$ cat src/rtl/word_tx_arbiter.sv
// Two-requester round-robin arbiter that serialises 16-bit words into two
// byte transfers on a UART transmitter start/busy handshake.
module word_tx_arbiter #(
  parameter bit LSB_FIRST = 1'b1
) (
  input  logic        clk,
  input  logic        rst,
  input  logic        ce,
  input  logic        req0,
  input  logic [15:0] word0,
  output logic        ack0,
  input  logic        req1,
  input  logic [15:0] word1,
  output logic        ack1,
  input  logic        tx_busy,
  output logic        tx_start,
  output logic [7:0]  tx_byte,
  output logic        busy,
  output logic [15:0] word_count
);

  localparam logic [1:0] S_IDLE      = 2'd0;
  localparam logic [1:0] S_SEND      = 2'd1;
  localparam logic [1:0] S_WAIT_BUSY = 2'd2;
  localparam logic [1:0] S_WAIT_DONE = 2'd3;

  logic [1:0]  state_q, state_d;
  logic        byte_idx_q, byte_idx_d;
  logic [15:0] word_q, word_d;
  logic        last_grant_q, last_grant_d;
  logic        ack0_q, ack0_d, ack1_q, ack1_d;
  logic        tx_start_q, tx_start_d;
  logic [7:0]  tx_byte_q, tx_byte_d;
  logic [15:0] word_count_q, word_count_d;

  logic grant1;
  logic hi_sel;

  // On a tie the requester not served last wins; last_grant resets to 1 so 0 wins first.
  assign grant1 = (req0 && req1) ? ~last_grant_q : req1;
  assign hi_sel = LSB_FIRST ? byte_idx_q : ~byte_idx_q;

  always_comb begin
    state_d      = state_q;
    byte_idx_d   = byte_idx_q;
    word_d       = word_q;
    last_grant_d = last_grant_q;
    ack0_d       = 1'b0;
    ack1_d       = 1'b0;
    tx_start_d   = 1'b0;
    tx_byte_d    = tx_byte_q;
    word_count_d = word_count_q;
    if (ce) begin
      case (state_q)
        S_IDLE: begin
          if (req0 || req1) begin
            word_d       = grant1 ? word1 : word0;
            ack0_d       = ~grant1;
            ack1_d       = grant1;
            last_grant_d = grant1;
            byte_idx_d   = 1'b0;
            state_d      = S_SEND;
          end
        end
        S_SEND: begin
          if (!tx_busy) begin
            tx_start_d = 1'b1;
            tx_byte_d  = hi_sel ? word_q[15:8] : word_q[7:0];
            state_d    = S_WAIT_BUSY;
          end
        end
        S_WAIT_BUSY: begin
          if (tx_busy) state_d = S_WAIT_DONE;
        end
        S_WAIT_DONE: begin
          if (!tx_busy) begin
            if (!byte_idx_q) begin
              byte_idx_d = 1'b1;
              state_d    = S_SEND;
            end else begin
              word_count_d = word_count_q + 16'd1;
              state_d      = S_IDLE;
            end
          end
        end
        default: state_d = S_IDLE;
      endcase
    end
  end

  // Pulse registers load their _d every edge, so they clear even when ce is low.
  always_ff @(posedge clk or posedge rst) begin
    if (rst) begin
      state_q      <= S_IDLE;
      byte_idx_q   <= 1'b0;
      word_q       <= 16'h0000;
      last_grant_q <= 1'b1;
      ack0_q       <= 1'b0;
      ack1_q       <= 1'b0;
      tx_start_q   <= 1'b0;
      tx_byte_q    <= 8'h00;
      word_count_q <= 16'h0000;
    end else begin
      state_q      <= state_d;
      byte_idx_q   <= byte_idx_d;
      word_q       <= word_d;
      last_grant_q <= last_grant_d;
      ack0_q       <= ack0_d;
      ack1_q       <= ack1_d;
      tx_start_q   <= tx_start_d;
      tx_byte_q    <= tx_byte_d;
      word_count_q <= word_count_d;
    end
  end

  assign ack0       = ack0_q;
  assign ack1       = ack1_q;
  assign tx_start   = tx_start_q;
  assign tx_byte    = tx_byte_q;
  assign busy       = (state_q != S_IDLE);
  assign word_count = word_count_q;

endmodule

$ cat config.mk
export PLATFORM = ihp-sg13g2
export DESIGN_NAME = word_tx_arbiter
export DESIGN_NICKNAME = d
export VERILOG_FILES = /design/src/rtl/word_tx_arbiter.sv
export SDC_FILE = /design/constraint.sdc
export NUM_CORES = 1
export LEC_CHECK = 0
export ABC_AREA = 1
export BUFFER_PORTS_ARGS = -buffer_cell sg13g2_buf_2
export CAP_MARGIN = 20
export CORE_ASPECT_RATIO = 1.75
export CORE_MARGIN = 24
export CORE_UTILIZATION = 40
export DETAILED_ROUTE_END_ITERATION = 10
export GPL_ROUTABILITY_DRIVEN = 0
export PLACE_DENSITY = 0.62
export SLEW_MARGIN = 20
export SYNTH_ARGS = -nofsm -noshare
export SYNTH_HDL_FRONTEND = slang
export SYNTH_SLANG_ARGS = --single-unit
export TNS_END_PERCENT = 20
$ cat constraint.sdc
create_clock -name clk -period 1.3 [get_ports clk]
set_input_delay 0.195 -clock clk [delete_from_list [all_inputs] [get_ports clk]]
set_output_delay 0.195 -clock clk [all_outputs]
set_load 0.005 [all_outputs]
==> reports/metrics.csv, run 1 <==
stage;metric;value;unit
logic_synthesis;Yosys top cell area share;58.4;%
global_routing;Overflow after GRT;0;
timing;final critical-path share of the clock period;89.5;%
worst_setup_path;Worst Setup End Kind;flip-flop;
logic_synthesis;multiplexer share of the synthesized area;5.52;%
die;row count;34;
cts;Root Driver;buf_4;
cts;post_cts resized;0;
routing;DR WL/cell;23.8;um
routing;Starting DRT DRC Count;73;
power_and_ir_drop;Flop pwr share;66.0;%
routing;Via-to-Cell Ratio;5.38;
placement;Placed Instance Area;4640;sq um
die;Die Ht;179;um
logic_synthesis;xor-xnor portion of the synthesized cell area;3.68;%
timing;final setup violation count;0;
die;tapcell count;0;
die;Initial Util;41.0;%
timing;hold_ws;0.167;ns
global_routing;first-pass GRT wire length;11.3;mm
timing;FMAX;860;MHz
timing;Final Critical Period;1.16;ns
logic_synthesis;Cells after Synth;220;
min_path;Hold WC Path Type;in -> reg;
routing;drt drc;0;
cells_and_area;number of fill cells;564;
cts;clock tree sinks;47;
logic_synthesis;post-synthesis compound-gate area fraction;11.9;%
placement;PortBufs;65;
cts;H-tree Lvls;3;
cells_and_area;share of cells above drive strength 1;28.7;%
power_and_ir_drop;Sw Share;20.9;%
die;DIE AREA;22100;sq um
cts;clock edge transition at the registers on the reported setup and hold paths;0.04;ns
logic_synthesis;library cells used by synthesis;25;
logic_synthesis;Yosys warning count;1;
power_and_ir_drop;Pint;3.27;mW
timing;unrepaired setup endpoints after global routing;false;
logic_synthesis;Yosys top cell by area;dfrbpq_1;
routing;total number of vias;1667;
cts;TritonCTS clock tree;done;
die;Die X;123;um
placement;dpl hpwl;6.08;mm
timing;max-slew violations;0;
die;CORE AREA;9620;sq um
global_routing;largest net degree at the start of global routing;9;
timing;Max-slew headroom;90.6;%
routing;number of nets with antenna violations after detailed routing;0;
cells_and_area;design area;4770;sq um
worst_setup_path;required time of the critical path;1.41;ns
power_and_ir_drop;VDD IR max;0.00566;V
cts;clock tree buffer depth;2;
run_status;status;finished clean;
worst_setup_path;Register-to-Register Path Depth;7;
timing;Fin Setup TNS;0;ns
worst_setup_path;WS Path Type;reg -> reg;
cts;Setup Buffers After CTS;0;
worst_setup_path;Max Fanout on Critical Path;6;
cells_and_area;nets;349;
power_and_ir_drop;Net Sw Power;0.861;mW
timing;final hold viol count;0;
cts;Post-CTS Hold Buffers;0;
logic_synthesis;register area share after synthesis;58.4;%
global_routing;GRT Util Overall;4.73;%
cts;clock latency on the worst-skew pair;0.22;ns
power_and_ir_drop;Clock power frac;13.3;%
power_and_ir_drop;Pwr Density;865;nW/um^2
cells_and_area;n_diodes;0;
min_path;worst hold path cell count;3;
global_routing;initial antenna violation count;0;
timing;pins over their fanout limit;0;
cts;total CTS buffers;9;
logic_synthesis;Area contributors post-synth;dfrbpq_1 (58%), o21ai_1 (8.7%), mux2_1 (5.5%), nor2_1 (4.8%), nand2_1 (4.6%);
power_and_ir_drop;Comb pwr share;20.7;%
cells_and_area;Syn-to-layout area delta;21.1;%
power_and_ir_drop;P_leak;328;nW
routing;drt pass-1 iters;4;
logic_synthesis;largest family of logic cells by synthesized area;simple AND/OR/NAND/NOR gates;
logic_synthesis;mapped cell area;3940;sq um
timing;Setup Skew;0.00536;ns
logic_synthesis;Avg Inst Size Synth;17.9;sq um
job;max_cap viols;0;
worst_setup_path;CP startpoint kind;flip-flop;
timing;Worst-Margin Slew;0.236;ns
worst_setup_path;CP arrival;1.27;ns
routing;detailed-route wire length;7.37;mm
logic_synthesis;simple-gate share of the synthesized area;16.1;%
die;Boundary Pins;66;
logic_synthesis;Syn Nets;258;
logic_synthesis;flops & latches, synth;47;
global_routing;vias in the first global route;1772;
layer usage:
metal   share of wire (%)  routed length (um)  up-vias  track usage, %
Metal1                  -                   -      947               -
Metal2                 53                3900      708            12.3
Metal3                 46                3380       12            7.31
Metal4                1.3                  93        0               0
Metal5                  0                   0        -               0
cells by family after synthesis:
logic type	Yosys count
buffers and inverters	24
AOI/OAI and AO/OA	50
xor gates and xnor gates	10
muxes	12
and+or+nand+nor	77
DFF	47
synth_stat cells, drive strengths merged:
master  count
mux2       12
nand2b      3
nor2       28
nand4       2
buf         6
nor3        6
nor2b       7
dfrbpq     47
nand2      27
a21oi      11
o21ai      38
a21o        1
xor2        4
xnor2       6
nand3       4
inv        18
worst max-delay path, cell delays in order, from the launching register on:
cell and delay [ns]:
dfrbpq_1 0.24, nand2_2 0.09, nor2b_2 0.06, nand2_2 0.12
nor3_2 0.18, nand4_1 0.22, nor3_2 0.10, nor2_1 0.05
flip-flops by register name (all words and copies together), names as in the netlist:
signal and flops:
ack0 1, state_q 2, byte_idx_q 1, tx_byte 8
ack1 1, last_grant_q 1, word_count 16, word_q 16
tx_start 1
layout make-up:
class	count	area (sq um)	area share (%)
Sequential cell	47	2300	48.2
Multi-Input combinational cell	149	1470	30.7
Timing Repair Buffer	86	766	16.0
Clock buffer	9	131	2.74
Inverter	18	103	2.17
Clock inverter	1	5.44	0.114
power by group through the flow:
| stage | combinational [mW] | clock (mW) | sequential, mW |
|---|---|---|---|
| floorplan | 0.554 | 0 | 2.72 |
| global placement | 0.859 | 0 | 2.75 |
| detailed placement | 0.874 | 0 | 2.76 |
| CTS | 0.876 | 0.576 | 2.73 |
| global route | 0.974 | 0.626 | 2.76 |
| finish | 0.855 | 0.549 | 2.72 |
layout by cell type, fill, tap and decap left out, types with 4 or more instances in the layout:
cell type,netlist,layout
xor2_1,4,4
o21ai_1,38,38
nand3_1,4,4
dfrbpq_1,47,47
buf_2,1,69
buf_4,1,9
nor3_1,4,4
nor2b_1,6,6
mux2_1,12,12
inv_1,17,18
xnor2_1,6,6
nand2_1,25,25
nor2_1,26,26
buf_1,3,16
a21oi_1,9,9
stage by stage:
stage	instances	worst slack, ns	total power, mW	util [%]
final	310	0.137	4.13	49.6
after global routing	310	0.00771	4.36	49.6
after CTS	310	0.125	4.18	49.6
after detailed placement	300	0.128	3.63	48.2
after global placement	300	0.126	3.61	48.2
after floorplan	220	0.0760	3.28	-
path summary, 6_finish.rpt:
| check | slack (ns) | startpoint | to |
|---|---|---|---|
| hold / removal | 0.17 | ce | ack1$_DFF_PP0_ |
| setup / recovery | 0.14 | state_q[0]$_DFFE_PP0P_ | word_count[15]$_DFFE_PP0P_ |
| max in group asynchronous | 0.68 | rst | word_q[3]$_DFFE_PP0P_ |
| hold reg to reg | 0.29 | word_q[9]$_DFFE_PP0P_ | word_q[9]$_DFFE_PP0P_ |
| min in group asynchronous | 0.29 | rst | word_count[11]$_DFFE_PP0P_ |
| setup reg to reg | 0.14 | state_q[0]$_DFFE_PP0P_ | word_count[15]$_DFFE_PP0P_ |
Note: power is estimated with default switching activity, not from simulation.
==> inputs of run 2 (changes only) <==
CORE_UTILIZATION = 42   (was 40)
PLACE_DENSITY = 0.65   (was 0.62)
==> reports/metrics.csv, run 2 (synthesis gave the netlist of run 1 again) <==
stage;metric;value;unit
cells_and_area;n_diodes;0;
power_and_ir_drop;total power;4.13;mW
routing;total number of vias;1690;
job;max_cap viols;0;
global_routing;largest net degree at the start of global routing;9;
placement;PortBufs;65;
cts;clock tree sinks;47;
cts;clock latency on the worst-skew pair;0.22;ns
power_and_ir_drop;Flop pwr share;66.3;%
timing;Worst-Margin Slew;0.218;ns
global_routing;Overflow after GRT;0;
global_routing;initial antenna violation count;0;
worst_setup_path;Register-to-Register Path Depth;8;
routing;Starting DRT DRC Count;76;
cts;total CTS buffers;9;
cts;clock tree buffer depth;2;
routing;Metal2 wire length;4.27;mm
global_routing;vias in the first global route;1769;
worst_setup_path;Worst Setup End Kind;flip-flop;
power_and_ir_drop;Clock power frac;13.3;%
worst_setup_path;worst path buffer plus inverter count;1;
timing;unrepaired setup endpoints after global routing;false;
worst_setup_path;Reg-to-Reg Start;state_q[0]$_DFFE_PP0P_;
worst_setup_path;FF-to-FF setup slack;0.11;ns
cells_and_area;Storage cell area;2300;sq um
cells_and_area;nets;351;
cells_and_area;most frequent cells in the layout;buf_2 (69), dfrbpq_1 (47), o21ai_1 (38), nor2_1 (26), nand2_1 (25);
die;Initial Util;43.3;%
worst_setup_path;CP startpoint kind;flip-flop;
cells_and_area;area of the multi-input gates;1470;sq um
placement;dpl hpwl;6.21;mm
die;CORE AREA;9100;sq um
routing;DR WL Metal4;47;um
timing;hold_ws;0.162;ns
worst_setup_path;WS Path Type;reg -> reg;
timing;Setup Skew;0.00339;ns
routing;drt pass-1 iters;4;
worst_setup_path;Max Fanout on Critical Path;6;
power_and_ir_drop;Pint;3.26;mW
cells_and_area;number of fill cells;522;
cells_and_area;Syn-to-layout area delta;21.3;%
cts;TritonCTS clock tree;done;
die;Boundary Pins;66;
routing;detailed-route wire length;7.59;mm
power_and_ir_drop;P_leak;294;nW
cts;H-tree Lvls;3;
routing;number of nets with antenna violations after detailed routing;0;
timing;Final Critical Period;1.19;ns
power_and_ir_drop;Comb pwr share;20.4;%
power_and_ir_drop;VDD IR max;0.00881;V
worst_setup_path;worst r2r dst;word_count[15]$_DFFE_PP0P_;
worst_setup_path;CP Depth;8;
timing;FMAX;837;MHz
worst_setup_path;crit-path max cell delay;0.25;ns
worst_setup_path;required time of the critical path;1.41;ns
power_and_ir_drop;Net Sw Power;0.870;mW
cts;clock edge transition at the registers on the reported setup and hold paths;0.04;ns
die;row count;33;
timing;final setup violation count;0;
timing;final hold viol count;0;
die;DIE AREA;21400;sq um
routing;drt drc;0;
cells_and_area;Util after Layout;52.5;%
die;Die Ht;176;um
timing;Max-slew headroom;91.3;%
cells_and_area;design area;4780;sq um
worst_setup_path;Largest delay share family, worst path;simple AND/OR/NAND/NOR gates;
timing;pins over their fanout limit;0;
worst_setup_path;crit path cell chain;nand2_2, nor2b_2, nand2_2, nor3_2, nand4_1, buf_2, nor3_2, nor2_1;
routing;routed length on Metal3;3.27;mm
global_routing;GRT Util Overall;5.09;%
die;tapcell count;0;
run_status;status;finished clean;
worst_setup_path;critical path startpoint;state_q[0]$_DFFE_PP0P_;
min_path;Hold WC Path Type;in -> reg;
cells_and_area;most common cell after layout, fill and taps aside;buf_2;
routing;Via-to-Cell Ratio;5.42;
timing;max-slew violations;0;
timing;final critical-path share of the clock period;91.9;%
global_routing;first-pass GRT wire length;11.6;mm
worst_setup_path;CP arrival;1.30;ns
cells_and_area;share of cells above drive strength 1;28.5;%
power_and_ir_drop;Pwr Density;864;nW/um^2
worst_setup_path;slowest library cell on the worst path;dfrbpq_1;
placement;Placed Instance Area;4630;sq um
routing;DR WL/cell;24.3;um
die;Die X;121;um
cts;Root Driver;buf_4;
worst_setup_path;worst setup path endpoint;word_count[15]$_DFFE_PP0P_;
power_and_ir_drop;Sw Share;21.1;%
timing;Fin Setup TNS;0;ns
## run 2: cell types whose count changed in the layout (fill, tap and decap cells not counted), sizes merged
cell / change
buf: +2
## run 2: area by class of cell
| class | count | share of cell area [%] |
|---|---|---|
| multi-input cells | 149 | 30.7 |
| inverters | 18 | 2.16 |
| repair buffers | 88 | 16.1 |
| clock buffers | 9 | 2.73 |
| clock inverters | 1 | 0.114 |
| flip-flops and latches | 47 | 48.2 |
## run 2: worst min-delay path, delay by kind of cell
kind	cells	cell delay [ns]
buf+inv	1	0.06
simple gates	2	0.10
## run 2: per-layer routing
layer	GRT usage [%]	part of all wire [%]	vias up
Metal2	13.4	56	726
Metal1	-	-	951
Metal3	7.61	43	13
Metal4	0	0.62	0
Metal5	0	0	-
## run 2: worst min path at each step
| stage | cells past startpoint | slack, ns | from | end |
|---|---|---|---|---|
| finish | 3 | 0.16 | ce | ack1$_DFF_PP0_ |
| global route | 3 | 0.15 | ce | ack1$_DFF_PP0_ |
| CTS | 3 | 0.15 | ce | ack1$_DFF_PP0_ |
| detailed placement | 2 | 0.28 | word_q[0]$_DFFE_PP0P_ | word_q[0]$_DFFE_PP0P_ |
| global placement | 2 | 0.28 | word_q[5]$_DFFE_PP0P_ | word_q[5]$_DFFE_PP0P_ |
| floorplan | 2 | 0.27 | word_q[8]$_DFFE_PP0P_ | word_q[8]$_DFFE_PP0P_ |
## run 2: per-stage QoR
stage               std cells  setup WS [ns]
detailed placement        301          0.127
global route              312        0.00680
floorplan                 220         0.0760
global placement          301          0.160
finish                    312          0.105
CTS                       311          0.115
## run 2: repair_timing
item | CTS | global route
setup endpoints to repair | 0 | 1
setup buffers | 0 | 1
hold buffers | 0 | 0
gates resized for setup | 0 | 0
## run 2: power by group through the flow
stage / Clock (mW) / Sequential [mW] / Combinational, mW
after global placement: 0 / 2.75 / 0.843
after CTS: 0.571 / 2.74 / 0.858
after floorplan: 0 / 2.72 / 0.554
final: 0.547 / 2.74 / 0.843
after global routing: 0.614 / 2.78 / 0.960
after detailed placement: 0 / 2.77 / 0.854
